**config.mk**
```make
export PLATFORM = asap7
export DESIGN_NAME = clk_div_multi_flat
export DESIGN_NICKNAME = d
export VERILOG_FILES = /design/src/rtl/clk_div_multi_if.sv /design/src/rtl/clk_div_multi.sv /design/src/flat_wrapper.sv
export SDC_FILE = /design/constraint.sdc
export NUM_CORES = 1
export LEC_CHECK = 0
export BUFFER_PORTS_ARGS = -buffer_cell BUFx2_ASAP7_75t_R
export CORE_ASPECT_RATIO = 1.1
export CORE_UTILIZATION = 64
export CORNER = TC
export CTS_CLUSTER_SIZE = 28
export DETAILED_ROUTE_END_ITERATION = 7
export PLACE_DENSITY = 0.95
export SKIP_LAST_GASP = 1
export SLEW_MARGIN = 40
export SYNTH_ARGS = -nofsm -noshare
export SYNTH_HDL_FRONTEND = slang
export SYNTH_SLANG_ARGS = --single-unit
```
**constraint.sdc**
```tcl
# times in ps, capacitances in fF
create_clock -name clk -period 1115 [get_ports clk]
set_clock_uncertainty 5 [all_clocks]
set_input_delay 0 -clock clk [delete_from_list [all_inputs] [get_ports clk]]
set_output_delay 0 -clock clk [all_outputs]
set_load 0.5 [all_outputs]
```
**src/rtl/clk_div_multi_if.sv**
```systemverilog
// ---------------------------------------------------------------------------
// clk_div_multi_if
// Bundle of control and status signals for the multi-channel clock divider.
//   en        : per-channel enable
//   sync      : restart all running channels at phase 0
//   period_in : packed per-channel period, channel i in [i*WIDTH +: WIDTH]
//   duty_in   : packed per-channel high count, same packing
//   clk_out   : per-channel divided waveform (registered)
//   tick      : per-channel one-cycle pulse in the last cycle of a period
//   counter   : packed per-channel phase count
// master drives the configuration, slave is the divider itself.
// ---------------------------------------------------------------------------
interface clk_div_multi_if #(
    parameter int N_CH  = 2,
    parameter int WIDTH = 11
);
    logic [N_CH-1:0]       en;
    logic                  sync;
    logic [N_CH*WIDTH-1:0] period_in;
    logic [N_CH*WIDTH-1:0] duty_in;
    logic [N_CH-1:0]       clk_out;
    logic [N_CH-1:0]       tick;
    logic [N_CH*WIDTH-1:0] counter;

    modport master (
        output en, sync, period_in, duty_in,
        input  clk_out, tick, counter
    );

    modport slave (
        input  en, sync, period_in, duty_in,
        output clk_out, tick, counter
    );
endinterface

```
**src/rtl/clk_div_multi.sv**
```systemverilog
// ---------------------------------------------------------------------------
// clk_div_multi
// Multi-channel programmable divided-clock / tick generator. Each channel
// runs a phase counter over a shadowed period and high count; new settings
// are only picked up when idle, on a period wrap or on sync, so a period in
// progress always finishes at its old length and duty.
//
// Ports:
//   clk  : system clock, rising edge
//   rst  : synchronous active-high reset
//   bus  : clk_div_multi_if.slave (en, sync, period_in, duty_in in;
//          clk_out, tick, counter out)
//
// State (per channel):
//   state  | meaning
//   IDLE   | channel stopped, outputs low, shadows track the inputs
//   RUN    | counting 0 .. P_act-1, clk_out high while cnt < H_act
// ---------------------------------------------------------------------------
module clk_div_multi #(
    parameter int N_CH  = 2,
    parameter int WIDTH = 11
) (
    input  logic             clk,
    input  logic             rst,
    clk_div_multi_if.slave   bus
);

    localparam logic             S_IDLE = 1'b0;
    localparam logic             S_RUN  = 1'b1;
    localparam logic [WIDTH-1:0] ONE    = WIDTH'(1);

    logic [N_CH-1:0]             run_q;
    logic [N_CH-1:0]             run_d;
    logic [N_CH-1:0][WIDTH-1:0]  cnt_q;
    logic [N_CH-1:0][WIDTH-1:0]  cnt_d;
    logic [N_CH-1:0][WIDTH-1:0]  p_q;
    logic [N_CH-1:0][WIDTH-1:0]  p_d;
    logic [N_CH-1:0][WIDTH-1:0]  h_q;
    logic [N_CH-1:0][WIDTH-1:0]  h_d;
    logic [N_CH-1:0]             clk_out_q;
    logic [N_CH-1:0]             clk_out_d;
    logic [N_CH-1:0]             tick_q;
    logic [N_CH-1:0]             tick_d;

    logic [N_CH-1:0][WIDTH-1:0]  period_v;
    logic [N_CH-1:0][WIDTH-1:0]  duty_v;
    logic [N_CH-1:0]             wrap;

    assign period_v = bus.period_in;
    assign duty_v   = bus.duty_in;

    // Last cycle of the active period; only meaningful in RUN where p_q >= 1.
    always_comb begin
        wrap = '0;
        for (int i = 0; i < N_CH; i++) begin
            wrap[i] = (cnt_q[i] == (p_q[i] - ONE));
        end
    end

    // State register, including the registered outputs.
    always_ff @(posedge clk) begin
        if (rst) begin
            run_q     <= '0;
            cnt_q     <= '0;
            p_q       <= '0;
            h_q       <= '0;
            clk_out_q <= '0;
            tick_q    <= '0;
        end else begin
            run_q     <= run_d;
            cnt_q     <= cnt_d;
            p_q       <= p_d;
            h_q       <= h_d;
            clk_out_q <= clk_out_d;
            tick_q    <= tick_d;
        end
    end

    // Next-state logic. Within RUN: disable beats sync, sync beats wrap;
    // sync and wrap produce the same restart so their overlap is harmless.
    always_comb begin
        run_d = run_q;
        cnt_d = cnt_q;
        p_d   = p_q;
        h_d   = h_q;
        for (int i = 0; i < N_CH; i++) begin
            if (run_q[i] == S_IDLE) begin
                cnt_d[i] = '0;
                p_d[i]   = period_v[i];
                h_d[i]   = duty_v[i];
                run_d[i] = (bus.en[i] && (period_v[i] != '0)) ? S_RUN : S_IDLE;
            end else if (!bus.en[i]) begin
                run_d[i] = S_IDLE;
                cnt_d[i] = '0;
            end else if (bus.sync || wrap[i]) begin
                cnt_d[i] = '0;
                p_d[i]   = period_v[i];
                h_d[i]   = duty_v[i];
                if (period_v[i] == '0) begin
                    run_d[i] = S_IDLE;
                end
            end else begin
                cnt_d[i] = cnt_q[i] + ONE;
            end
        end
    end

    // Output decode on the next state so the pins come straight from flops
    // and line up with the counter value they describe.
    always_comb begin
        clk_out_d = '0;
        tick_d    = '0;
        for (int i = 0; i < N_CH; i++) begin
            clk_out_d[i] = (run_d[i] == S_RUN) && (cnt_d[i] < h_d[i]);
            tick_d[i]    = (run_d[i] == S_RUN) && (cnt_d[i] == (p_d[i] - ONE));
        end
    end

    assign bus.clk_out = clk_out_q;
    assign bus.tick    = tick_q;
    assign bus.counter = cnt_q;

endmodule
```
**src/flat_wrapper.sv**
```systemverilog
// flat-port wrapper written by rule: the top's interface ports become plain ports
module clk_div_multi_flat 
#(
    parameter int N_CH  = 2,
    parameter int WIDTH = 11
)
  (clk, rst, bus_en, bus_sync, bus_period_in, bus_duty_in, bus_clk_out, bus_tick, bus_counter);
  clk_div_multi_if #(.N_CH(N_CH), .WIDTH(WIDTH)) bus_i ();
  input  logic clk;
  input  logic rst;
  input wire logic [$bits(bus_i.en)-1:0] bus_en;
  input wire logic [$bits(bus_i.sync)-1:0] bus_sync;
  input wire logic [$bits(bus_i.period_in)-1:0] bus_period_in;
  input wire logic [$bits(bus_i.duty_in)-1:0] bus_duty_in;
  output wire logic [$bits(bus_i.clk_out)-1:0] bus_clk_out;
  output wire logic [$bits(bus_i.tick)-1:0] bus_tick;
  output wire logic [$bits(bus_i.counter)-1:0] bus_counter;
  assign bus_i.en = bus_en;
  assign bus_i.sync = bus_sync;
  assign bus_i.period_in = bus_period_in;
  assign bus_i.duty_in = bus_duty_in;
  assign bus_clk_out = bus_i.clk_out;
  assign bus_tick = bus_i.tick;
  assign bus_counter = bus_i.counter;
  clk_div_multi #(.N_CH(N_CH), .WIDTH(WIDTH)) u_core (.clk(clk), .rst(rst), .bus(bus_i));
endmodule
```
After elaboration in Yosys (flattened, before gate mapping). Index checks and enable logic that the tools add are counted.

Register bits: 72. Latch bits: 0. Bits in writable memories: 0. Bits in read-only memories: 0. Bits of input ports: 49. Memories kept: 0.

$add $sub $neg: 6. Multipliers: 0. Divide/modulo/power cells: 0. Order comparisons: 2. Equal/unequal tests: 4. Shift operators: 0. Multiplexer cells: 28. Bitwise logic cells: 0. Reduce and logical (&&, ||, !) cells: 12.

Operator list (number): 11-bit two-way mux (18); 11-bit == test (4); 11-bit by 1-bit subtractor with 11-bit output, second input constant (4); 11-bit by 1-bit adder with 11-bit output, second input constant (2); 11-bit logical NOT (2); 11-bit < comparator (2); 11-bit nonzero test (2); 1-bit two-way mux (10); 1-bit logical AND (6); 1-bit logical OR (2).

Logic depth before layout (Yosys ltp). Gate-level depths: netlist of run 1.

Depth in word-level cells: 9. Gate-level depth with buffers: 14. Depth with buffers taken out: 11.

Worst setup path before layout of run 1. Ideal clock, no wire load.

Kind: register to register. Start point: register u_core.p_q[11] (netlist bit). End point: register u_core.tick_q[1], in the netlist u_core.bus.tick[1]. Data arrival time: 487.6 ps. Data required time: 1089.2 ps. Setup slack: 601.6 ps. Cell stages (with the launch flop): 13. Path buffers: 1. Cell sequence: DFFHQNx1 -> AND4x2 -> XNOR2x2 -> OR5x1 -> AO211x2 -> OAI21x1 -> BUFx3 -> AOI21x1 -> XOR2x2 -> XNOR2x2 -> OR4x1 -> OR5x1 -> AOI21x1.

Word-level cells in the longest chain between the ends: 9. Elaborated cells between the ends (all ways): 15. Those cells by class: add/sub (2); eq/ne (2); mux (9); reduce/logical (2).

RTL lines: start, declared (line clk_div_multi.sv:36) `logic [N_CH-1:0][WIDTH-1:0] p_q;`; start signal, assigned (line clk_div_multi.sv:72) `p_q <= p_d;`; 11-bit by 1-bit subtractor with 11-bit output (line clk_div_multi.sv:56) `wrap[i] = (cnt_q[i] == (p_q[i] - ONE));`; 11-bit == test (line clk_div_multi.sv:56); 1-bit logical OR (line clk_div_multi.sv:95) `end else if (bus.sync || wrap[i]) begin`; 11-bit two-way mux (line clk_div_multi.sv:95); 11-bit two-way mux (line clk_div_multi.sv:92) `end else if (!bus.en[i]) begin`; 11-bit two-way mux (line clk_div_multi.sv:87) `if (run_q[i] == S_IDLE) begin`; 11-bit by 1-bit subtractor with 11-bit output (line clk_div_multi.sv:115) `tick_d[i] = (run_d[i] == S_RUN) && (cnt_d[i] == (p_d[i] - ONE));`; 11-bit == test (line clk_div_multi.sv:115); 1-bit logical AND * (line clk_div_multi.sv:115); end signal, assigned (line clk_div_multi.sv:75) `tick_q <= tick_d;`; end, declared (line clk_div_multi.sv:42) `logic [N_CH-1:0] tick_q;`.

Mark *: on every way between the ends. The rest lies on a longest branch, timed or not. A chain may end at the register's enable or synchronous reset.

Worst setup path in the final report of run 1.
Start point: register u_core.p_q[12] (netlist bit). End point: register u_core.tick_q[1], in the netlist u_core.bus.tick[1].

Same word-level chain as after synthesis.

==> results of run 1 <==
[where the power goes]
group	switching (mW)	internal, mW	total (mW)
Combinational	0.0286	0.0303	0.0590
Sequential	0.00331	0.0792	0.0826
Clock	0.0311	0.0412	0.0723
[area by class of cell]
class	count	area, um2	area share
multi-input combinational	509	57.5	0.579
inverter	68	2.99	0.0301
sequential	72	21.0	0.212
clock inverter	3	0.277	0.00279
timing repair buffer	172	12.7	0.128
clock buffer	13	2.20	0.0222
tap	88	2.57	0.0259
[worst max-delay path, cell delays in order (launching register included)]
cell and delay [ps]:
DFFHQNx1 82, AND4x2 58, XNOR2x2 40, OR5x1 45
AO211x2 45, OAI21x1 46, BUFx3 62, AO21x1 47
XOR2x2 31, XNOR2x2 34, OR4x1 32, OR5x1 48
AOI21x1 14
[cell families (layout without fill, tap and decap cells)]
logic type / Yosys count / after routing / synth area share
flops: 72 / 72 / 0.249
xor+xnor: 66 / 66 / 0.126
buf+inv: 102 / 256 / 0.0679
fa+ha+maj: 4 / 4 / 0.00624
simple gates: 276 / 276 / 0.308
compound gates: 163 / 163 / 0.242
[state kept, by name, summed over array words and instances (netlist names)]
signal	flops
u_core.bus.tick	2
u_core.bus.counter	22
u_core.h_q	22
u_core.p_q	22
u_core.run_q	2
u_core.bus.clk_out	2
[routing by layer]
layer	vias up	GRT usage	part of all wire
M5	2	0.0461	0.042
M1	2684	-	-
M6	0	0	0
M7	-	0	0
M4	87	0.0282	0.10
M2	3704	0.251	0.29
M3	552	0.321	0.56
[synthesized netlist by cell type, types with 2 or more instances]
cell,number
NOR2x1,43
XOR2x2,16
MAJx2,4
AND4x1,12
AO31x2,4
OA211x2,22
AND2x2,55
AO32x1,4
OR4x1,13
INVx1,67
AO21x1,25
BUFx3,7
DFFHQNx1,72
AO211x2,2
AOI211x1,5
XNOR2x1,3
AOI221x1,2
OR3x1,36
OR5x1,10
NAND3x1,4
OAI21x1,20
NOR3x1,6
AO221x1,9
BUFx6f,2
OA21x2,33
AND4x2,2
OA22x2,5
AOI22x1,2
BUFx2,25
OR2x2,11
AND5x1,4
XNOR2x2,47
AOI21x1,17
AND3x1,43
OA31x2,7
NAND2x1,36
[stage by stage]
step	utilization	setup WS, ps	cells	total power, mW
global placement	0.691	525	813	0.136
finish	0.765	511	925	0.214
CTS	0.762	516	921	0.212
global route	0.765	496	925	0.219
floorplan	-	602	683	0.130
detailed placement	0.691	515	813	0.137
[worst max path at each step]
stage / from / endpoint / slack, ps
after floorplan: u_core.p_q[11]$_SDFF_PP0_ / u_core.bus.tick[1]$_SDFF_PP0_ / 602
after global placement: u_core.p_q[12]$_SDFF_PP0_ / u_core.bus.tick[1]$_SDFF_PP0_ / 525
after detailed placement: u_core.p_q[12]$_SDFF_PP0_ / u_core.bus.tick[1]$_SDFF_PP0_ / 515
after CTS: u_core.p_q[12]$_SDFF_PP0_ / u_core.bus.tick[1]$_SDFF_PP0_ / 516
after global routing: u_core.p_q[12]$_SDFF_PP0_ / u_core.bus.tick[1]$_SDFF_PP0_ / 496
final: u_core.p_q[12]$_SDFF_PP0_ / u_core.bus.tick[1]$_SDFF_PP0_ / 511
==> summary.md, run 1 <==
| Metric | Value |
|---|---|
| Vias/cell | ~7.6 |
| Max cap viols | 0 |
| CTS tree | built |
| Port bufs | 74 |
| Async set or reset register ratio after synthesis | 0 |
| Syn_area_per_cell | about 0.12 um2 |
| Slew @ Worst Pin | around 170 ps |
| Period utilisation layout | 0.542 |
| Fin. Hold Viols | 0 |
| DRC | 0 |
| Highest clock rate | roughly 1700 MHz |
| Post-CTS Resized | 0 |
| Dpl cell area | between 80 and 90 um2 |
| Grt ovf | 0 |
| Crit. End Element | flop |
| Critical path required time | approximately 1200 ps |
| Num CTS Buffers | 9 |
| Most frequent cells in the layout | BUFx2, DFFHQNx1, INVx1 |
| Sink Count | slightly above 70 |
| Hold endpoint | u_core.h_q[17]$_SDFF_PP0_ |
| DIE AREA | 181 um2 |
| Nature of the critical path startpoint | flop |
| First-pass GRT wire length | 3130 um |
| First DRT Iteration DRCs | 186 |
| Synth top area share | 0.249 |
| Fillers | 533 |
| WL per Instance | about 2.2 um |
| R2R Setup Slk | a little over 500 ps |
| Share of layout cells above drive strength 1 | 0.480 |
| Max transition margin | 0.471 |
| Final Setup Violations | 0 |
| RR Startpoint | u_core.p_q[12]$_SDFF_PP0_ |
| Die Wd | 12.9 um |
| Ant diodes | 0 |
| ANT nets after route | 0 |
| Mapped Cells | approximately 680 |
| Critical R2R Capture | u_core.bus.tick[1]$_SDFF_PP0_ |
| Layout Area Growth over Synthesis | 17.8% |
| Clock root buffer | BUFx4 |
| Routability cong. | ~0.57 |
| #FFs+latches synth | 72 |
| Pwr dens | about 2200 mW/mm2 |
| Largest net degree at the start of global routing | 33 |
| Seq/Total Area, Yosys | 0.249 |
| Static leakage | ~85 nW |
| Routed M3 length | 1130 um |
| R2R depth | 12 |
| Maximum fanout along the worst path | 28 |
| Synth Flop Type | DFFHQNx1 |
| Hold Path Class | input port to flop |
| Row count | 44 |
| Commonest non-fill, non-tap cell in the layout | BUFx2 |
| Synthesized cell area | 84.2 um2 |
| Hold slack | 2.75 ps |
| Core area | about 130 um2 |
| Top Ports | 75 |
| Ys Warns | 1 |
| Worst hold start | bus_duty_in[17] |
| Count of nets after finishing | around 900 |
| Via count of the first global-routing pass | ~6700 |
| HPWL after DPL | between 1000 and 1500 um |
| Worst skew pair latency | between 60 and 70 ps |
| Initial Util | 0.650 |
| Mapped Nets | roughly 730 |
| Dominant cells by area after synthesis | DFFHQNx1, XNOR2x2, AND2x2, AND3x1, NOR2x1 |
| Post-Layout Inst Area | 99.2 um2 |
| Run status | completed |
| Setup Buffers After CTS | 0 |
| CTS Hold Buffers Added | 92 |
| Kind of critical path | flop to flop |
| Hold Crit Depth | 6 |
| Final Critical Period | between 600 and 700 ps |
| Gr usage total | 0.135 |
| RSZ-0062 raised after global routing | no |
| M2 Routed Length | a little under 600 um |
| Max VDD drop | between 1 and 1.5 mV |
| CTS H-Tree Depth | 3 |
| Vert. Die Dim | approximately 14 um |
| Distinct cell type count after synthesis | 44 |
| Total routed wirelength | roughly 2000 um |
| M4 WL | between 200 and 250 um |
| Post-synth top area cell | DFFHQNx1 |
| Clk buf depth | 2 |
| Fin. max-slew vios | 0 |
| Reg clk slew, reported paths | 27 ps |
| First-pass iteration count of the detailed router | 4 |
| Vias after detailed routing | 7029 |
| Sum of negative setup slack | 0 ps |
| Arrival @ worst endpoint | 654 ps |
Power figures use the tool's default switching activity.
==> inputs of run 2 (changes only) <==
Settings changed: CORE_UTILIZATION 64 to 60, PLACE_DENSITY 0.95 to 0.9.
Clock period 1115 ps to 590 ps, I/O delays scaled along.
==> run 2 against run 1 <==
Net effect:
- core utilization shrank 4.3 points
- cell count grew 0.11%
- design area shrank 0.66%
- die area grew 5.7%
- sequential cell count is the same
- largest power group unchanged
- count of clock-buffer cells in the layout grew 2
- setup slack lost 490 ps
- register-to-register slack lost 490 ps
- combinational power grew 90%
- sequential share of layout area grew 0.14 points
- critical path depth is the same
- non-clock buffer count shrank 1
==> summary.md, run 2 (synthesis results as in run 1) <==
| Metric | Value |
|---|---|
| Top Ports | 75 (unchanged) |
| Routed M3 length | 1100 um (-2.5%) |
| Max VDD drop | 2.31 mV (+73%) |
| Kind of critical path | flop to flop |
| Fillers | 620 (+16%) |
| First-pass GRT wire length | 3100 um (-1.1%) |
| Num CTS Buffers | 9 (unchanged) |
| Max transition margin | 0.479 (+0.00809) |
| Crit. End Element | flop |
| Most frequent cells in the layout | BUFx2, DFFHQNx1, INVx1 |
| Gr usage total | 0.125 (-0.0105) |
| Sum of negative setup slack | 0 ps (unchanged) |
| Count of nets after finishing | 880 (-0.11%) |
| CTS tree | built |
| Period utilisation layout | 0.969 (+0.427) |
| ANT nets after route | 0 (unchanged) |
| Slew @ Worst Pin | 167 ps (-2.59 ps) |
| Largest net degree at the start of global routing | 30 (-9.1%) |
| Internal power | 259 uW (+72%) |
| Vias/cell | 7.51 (-1.2%) |
| Die Wd | 13.3 um (+2.8%) |
| Grt ovf | 0 (unchanged) |
| Worst hold start | bus_duty_in[2] |
| Vias after detailed routing | 6953 (-1.1%) |
| Comb pwr share | 0.303 (+0.027) |
| Final Critical Period | 572 ps (-32.2 ps) |
| Highest clock rate | 1750 MHz (+5.6%) |
| Ant diodes | 0 (unchanged) |
| Uppermost layer routed | M6 |
| Maximum fanout along the worst path | 18 (-36%) |
| Fin. max-slew vios | 0 (unchanged) |
| Arrival @ worst endpoint | 619 ps (-35 ps) |
| M2 Routed Length | 598 um (+1.7%) |
| Total routed wirelength | 1960 um (-2.3%) |
| Clk buf depth | 2 (unchanged) |
| Vert. Die Dim | 14.4 um (+2.8%) |
| Final Setup Violations | 0 (unchanged) |
| RSZ-0062 raised after global routing | no |
| CTS H-Tree Depth | 3 (unchanged) |
| P_sw | 110 uW (+75%) |
| Max cap viols | 0 (unchanged) |
| DRC | 0 (unchanged) |
| Reg clk slew, reported paths | 23 ps (-4 ps) |
| Row count | 45 (+2.3%) |
| Run status | completed |
| Share of layout cells above drive strength 1 | 0.480 (-0.000622) |
| Layout Cells excl Fill | 926 (+0.11%) |
| Initial Util | 0.617 (-0.0328) |
| Pwr dens | 3750 mW/mm2 (+74%) |
| Commonest non-fill, non-tap cell in the layout | BUFx2 |
| Largest delay share family, worst path | simple AND/OR/NAND/NOR gates |
| Worst skew pair latency | 64 ps (-3 ps) |
| Core area | 136 um2 (+5.3%) |
| Crit path cell chain | AND4x2 > XNOR2x2 > OR5x1 > AO211x2 > OAI21x1 > BUFx3 > AOI21x1 > XOR2x2 > XNOR2x2 > OR4x1 > OR5x1 > AOI21x1 |
| Critical path required time | 637 ps (-528 ps) |
| Seq pwr share | 0.421 (+0.035) |
| Hold slack | 0.323 ps (-2.43 ps) |
| Final Core Density | 0.722 (-0.0434) |
| Routability cong. | 0.537 (-5.5%) |
| Worst Setup SP | u_core.p_q[13]$_SDFF_PP0_ |
| HPWL after DPL | 1460 um (+1.8%) |
| Static leakage | 83.7 nW (-1.1%) |
| RR Startpoint | u_core.p_q[13]$_SDFF_PP0_ |
| WP buf/inv | 1 (unchanged) |
| Nature of the critical path startpoint | flop |
| Fin. Hold Viols | 0 (unchanged) |
| Switching share of power | 0.299 (+0.00423) |
| CP max-delay cell | DFFHQNx1 |
| First-pass iteration count of the detailed router | 4 (unchanged) |
| First DRT Iteration DRCs | 171 (-8.1%) |
| Via count of the first global-routing pass | 6583 (-2.1%) |
| Post-placement cell count | 823 (+1.2%) |
| Layout Area Growth over Synthesis | 17.0% |
| Clock root buffer | BUFx4 |
| Port bufs | 74 (unchanged) |
| Pwr Total | 369 uW (+73%) |
| WL per Instance | 2.12 um (-2.4%) |
| Max stage delay on crit path | 68 ps (-14 ps) |
| M4 WL | 204 um (-2.4%) |
| Setup Buffers After CTS | 0 (unchanged) |
| Hold Path Class | input port to flop |
| DIE AREA | 192 um2 (+5.7%) |
| Sink Count | 72 (unchanged) |
| Power share of the clock group | 0.276 (-0.062) |
==> run 2: cell count changes in the layout (fill, tap and decap cells not counted), sizes merged <==
cell and delta:
INV -2, BUF +1
==> run 2: final timing paths <==
kind / to / slack, ps / depth (start not counted)
setup / recovery: u_core.bus.tick[1]$_SDFF_PP0_ / 18 / 12
hold / removal: u_core.h_q[2]$_SDFF_PP0_ / 0.3 / 6
setup reg to reg: u_core.bus.tick[1]$_SDFF_PP0_ / 18 / 12
hold reg to reg: u_core.h_q[1]$_SDFF_PP0_ / 63 / 2
==> run 2: per-stage QoR <==
step                      setup slack [ps]  instance area (um2)
final                                 18.2                 98.5
after global routing                  7.85                 98.5
after CTS                             22.5                 98.4
after detailed placement              19.5                 90.4
after global placement                30.4                 90.4
after floorplan                       76.6                 84.2
==> run 2: worst register-to-register path: stages, from the launching register on <==
cell,delay (ps)
DFFHQNx1,68
AND4x2,53
XNOR2x2,41
OR5x1,45
AO211x2,44
OAI21x1,56
BUFx3,54
AOI21x1,23
XOR2x2,38
XNOR2x2,34
OR4x1,35
OR5x1,49
AOI21x1,16
==> run 2: cell type report <==
type,instances,area (um2),area share
multi-input cells,509,57.5,0.583
flip-flops and latches,72,21.0,0.213
inverters,68,2.99,0.0303
clock inverters,1,0.0729,0.000740
clock buffers,15,1.71,0.0173
well taps,90,2.62,0.0266
repair buffers,171,12.7,0.129
==> run 2: metal layers <==
| metal | vias to the layer above | global-route usage |
|---|---|---|
| M3 | 507 | 0.296 |
| M7 | - | 0 |
| M6 | 0 | 0 |
| M2 | 3696 | 0.242 |
| M1 | 2682 | - |
| M4 | 66 | 0.0267 |
| M5 | 2 | 0.0319 |
==> run 2: power by group through the flow <==
stage | combinational [mW] | sequential, mW | clock [mW]
final | 0.112 | 0.156 | 0.102
after global routing | 0.116 | 0.156 | 0.107
after CTS | 0.110 | 0.156 | 0.102
after detailed placement | 0.0997 | 0.161 | 0
after global placement | 0.0981 | 0.161 | 0
after floorplan | 0.0864 | 0.160 | 0
==> run 2: what timing repair did <==
item	CTS	global route
hold buffers	86	1
gates resized for setup	0	0
hold endpoints to repair	47	1
==> inputs of run 3 (changes only) <==
Settings changed: ABC_AREA set to 1.
==> run 3 against run 2 <==
Net effect:
- via count up 2.2%
- first-iteration DRC count down 32%
- largest cell class unchanged
- count of clock-buffer cells in the layout down 1
==> summary.md, run 3 <==
| Metric | Value |
|---|---|
| Area of the multi-input gates | 63.4 um2 (+10%) |
| First DRT Iteration DRCs | 116 (-32%) |
| DIE AREA | 206 um2 (+7.6%) |
| Row count | 47 (+4.4%) |
| Fin. Hold Viols | 0 (unchanged) |
| Via count of the first global-routing pass | 7132 (+8.3%) |
| WP buf/inv | 3 (+2) |
| Final Critical Period | 570 ps (-1.82 ps) |
| Synthesized cell area | 91.6 um2 (+8.9%) |
| RSZ-0062 raised after global routing | no |
| Vias/cell | 6.48 (-14%) |
| Pwr dens | 3920 mW/mm2 (+4.6%) |
| Kind of critical path | flop to flop |
| Crit. End Element | flop |
| Mapped Nets | 872 (+19%) |
| Run status | completed |
| Distinct cell type count after synthesis | 36 (-18%) |
| Seq/Total Area, Yosys | 0.229 (-0.0203) |
| Cell with the most instances after synthesis | NOR2x1 |
| Nature of the critical path startpoint | flop |
| Vert. Die Dim | 15.0 um (+3.7%) |
| DRC | 0 (unchanged) |
| Fin. max-slew vios | 0 (unchanged) |
| Port bufs | 74 (unchanged) |
| Synth Flop Type | DFFHQNx1 |
| Routability cong. | 0.569 (+5.9%) |
| Top post-synthesis cells by count | NOR2x1, INVx1, NAND2x1 |
| Slew @ Worst Pin | 136 ps (-30.7 ps) |
| Fillers | 661 (+6.6%) |
| Vias after detailed routing | 7108 (+2.2%) |
| Largest delay share family, worst path | simple AND/OR/NAND/NOR gates |
| HPWL after DPL | 1490 um (+1.7%) |
| Share of layout cells above drive strength 1 | 0.307 (-0.173) |
| Hold Path Class | input port to flop |
| CTS tree | built |
| Clock root buffer | BUFx4 |
| First-pass GRT wire length | 3190 um (+3.2%) |
| Max stage delay on crit path | 71 ps (+3 ps) |
| CTS H-Tree Depth | 3 (unchanged) |
| Worst skew pair latency | 66 ps (+2 ps) |
| Sum of negative setup slack | 0 ps (unchanged) |
| Post-synth top area cell | DFFHQNx1 |
| Dpl cell area | 101 um2 (+11%) |
| Layout Area Growth over Synthesis | 19.3% |
| Static leakage | 87.8 nW (+4.9%) |
| Highest clock rate | 1750 MHz (+0.32%) |
| Dominant cells by area after synthesis | DFFHQNx1, NOR2x1, NAND2x1, OAI21x1, XOR2x2 |
| Commonest non-fill, non-tap cell in the layout | NOR2x1 |
| WL per Instance | 1.76 um (-17%) |
| Period utilisation layout | 0.966 (-0.00309) |
| Post-CTS Resized | 0 (unchanged) |
| Setup Buffers After CTS | 0 (unchanged) |
| Initial Util | 0.616 (-0.000628) |
| First-pass iteration count of the detailed router | 3 (-1) |
| Syn_area_per_cell | 0.111 um2 (-9.7%) |
| Post-Layout Inst Area | 109 um2 (+11%) |
| Die Wd | 13.8 um (+3.7%) |
| Reg clk slew, reported paths | 26 ps (+3 ps) |
| Crit path cell chain | AND4x1 > NAND2x1 > NOR2x1 > NAND2x1 > XOR2x2 > INVx1 > NOR2x1 > AOI21x1 > OAI21x1 > BUFx6f > NAND2x1 > NAND2x1 > NAND2x1 > NOR2x1 > NAND2x1 > INVx1 > OAI21x1 > NAND2x1 > NOR2x1 > NAND2x1 > NOR2x1 |
| Ant diodes | 0 (unchanged) |
| Top Ports | 75 (unchanged) |
| Synth top area share | 0.229 (-0.0203) |
| Largest net degree at the start of global routing | 30 (unchanged) |
| CP max-delay cell | DFFHQNx1 |
| Total routed wirelength | 1930 um (-1.5%) |
| Clk buf depth | 2 (unchanged) |
| Count of nets after finishing | 1047 (+19%) |
| Most frequent cells in the layout | NOR2x1, BUFx2, INVx1 |
| Maximum fanout along the worst path | 8 (-10) |
| ANT nets after route | 0 (unchanged) |
| Mapped Cells | 823 (+20%) |
| Grt ovf | 0 (unchanged) |
| Sink Count | 72 (unchanged) |
| Register cell area after layout | 21.0 um2 (unchanged) |
| Async set or reset register ratio after synthesis | 0 (unchanged) |
| Critical path required time | 646 ps (+9 ps) |
| #FFs+latches synth | 72 (unchanged) |
| Max VDD drop | 1.32 mV (-43%) |
| Most frequent CP cell | NAND2x1 |
| Arrival @ worst endpoint | 626 ps (+7 ps) |
| Max transition margin | 0.575 (+0.0958) |
| Ys Warns | 1 (unchanged) |
| Num CTS Buffers | 9 (unchanged) |
| Gr usage total | 0.117 (-0.00728) |
| Core area | 149 um2 (+9.0%) |
| Max cap viols | 0 (unchanged) |
| Final Setup Violations | 0 (unchanged) |
run 3: changes by cell type after synthesis, sizes merged, moves of 18 or more:
cell / delta
AND2: -19
AND3: -26
AOI21: +24
INV: +55
NAND2: +85
NAND3: +21
NOR2: +123
OA21: -22
OA211: -22
OAI21: +34
OR3: -18
XNOR2: -43
XOR2: +21
run 3: final cells by class:
| type | instances | area share |
|---|---|---|
| clock buffers | 14 | 0.0200 |
| clock inverters | 2 | 0.00133 |
| inverters | 123 | 0.0497 |
| multi-input cells | 606 | 0.580 |
| flip-flops and latches | 72 | 0.192 |
| well taps | 94 | 0.0251 |
| repair buffers | 186 | 0.132 |
run 3: logic make-up (layout without fill, tap and decap cells):
family | count (synthesis) | in the layout | synth area share
AOI/OAI and AO/OA | 145 | 145 | 0.175
xor gates and xnor gates | 44 | 44 | 0.0773
adders and majority gates | 2 | 2 | 0.00286
buffers and inverters | 145 | 325 | 0.0792
DFF | 72 | 72 | 0.229
and+or+nand+nor | 415 | 415 | 0.436
run 3: stage by stage:
| stage | setup WS, ps | total power [mW] | std cells | hold WS, ps | utilization |
|---|---|---|---|---|---|
| CTS | 24.4 | 0.428 | 1097 | 0.488 | 0.735 |
| global placement | 33.5 | 0.291 | 993 | 36.2 | 0.673 |
| detailed placement | 25.2 | 0.294 | 995 | 36.5 | 0.677 |
| floorplan | 44.0 | 0.272 | 823 | 14.5 | - |
| global route | 1.80 | 0.440 | 1097 | 0.833 | 0.735 |
| finish | 20.0 | 0.429 | 1097 | 3.45 | 0.735 |
run 3: worst register-to-register path: cells and delay by family (launching register included):
family	cells	stage delay, ps
AND/OR/NAND/NOR	14	322
flip-flops	1	71
AO/OA/AOI/OAI	3	65
buffers and inverters	3	64
XOR/XNOR	1	40
run 3: worst paths after layout:
path | startpoint | to | slack, ps | cells past startpoint
worst min register to register | u_core.h_q[1]$_SDFF_PP0_ | u_core.h_q[1]$_SDFF_PP0_ | 63 | 2
worst max register to register | u_core.p_q[15]$_SDFF_PP0_ | u_core.bus.tick[1]$_SDFF_PP0_ | 20 | 21
worst min-delay path | bus_period_in[10] | u_core.p_q[10]$_SDFF_PP0_ | 3 | 6
worst max-delay path | u_core.p_q[15]$_SDFF_PP0_ | u_core.bus.tick[1]$_SDFF_PP0_ | 20 | 21
run 3: report_power, final:
part / switching [mW] / internal (mW) / total, mW
sequential: 0.00501 / 0.150 / 0.155
combinational: 0.0824 / 0.0613 / 0.144
clock: 0.0555 / 0.0741 / 0.130
total: 0.143 / 0.286 / 0.429
run 3: repair_timing:
item,CTS,global route
endpoints found under the setup margin,0,0
endpoints found under the hold margin,55,0
hold buffers,86,0
run 3: per-layer routing:
layer / vias up / track usage / wire [um]
M1: 2930 / - / -
M2: 3756 / 0.229 / 643
M3: 361 / 0.278 / 1090
M4: 61 / 0.0249 / 148
M5: 0 / 0.0283 / 51
M6: 0 / 0 / 0
M7: - / 0 / 0
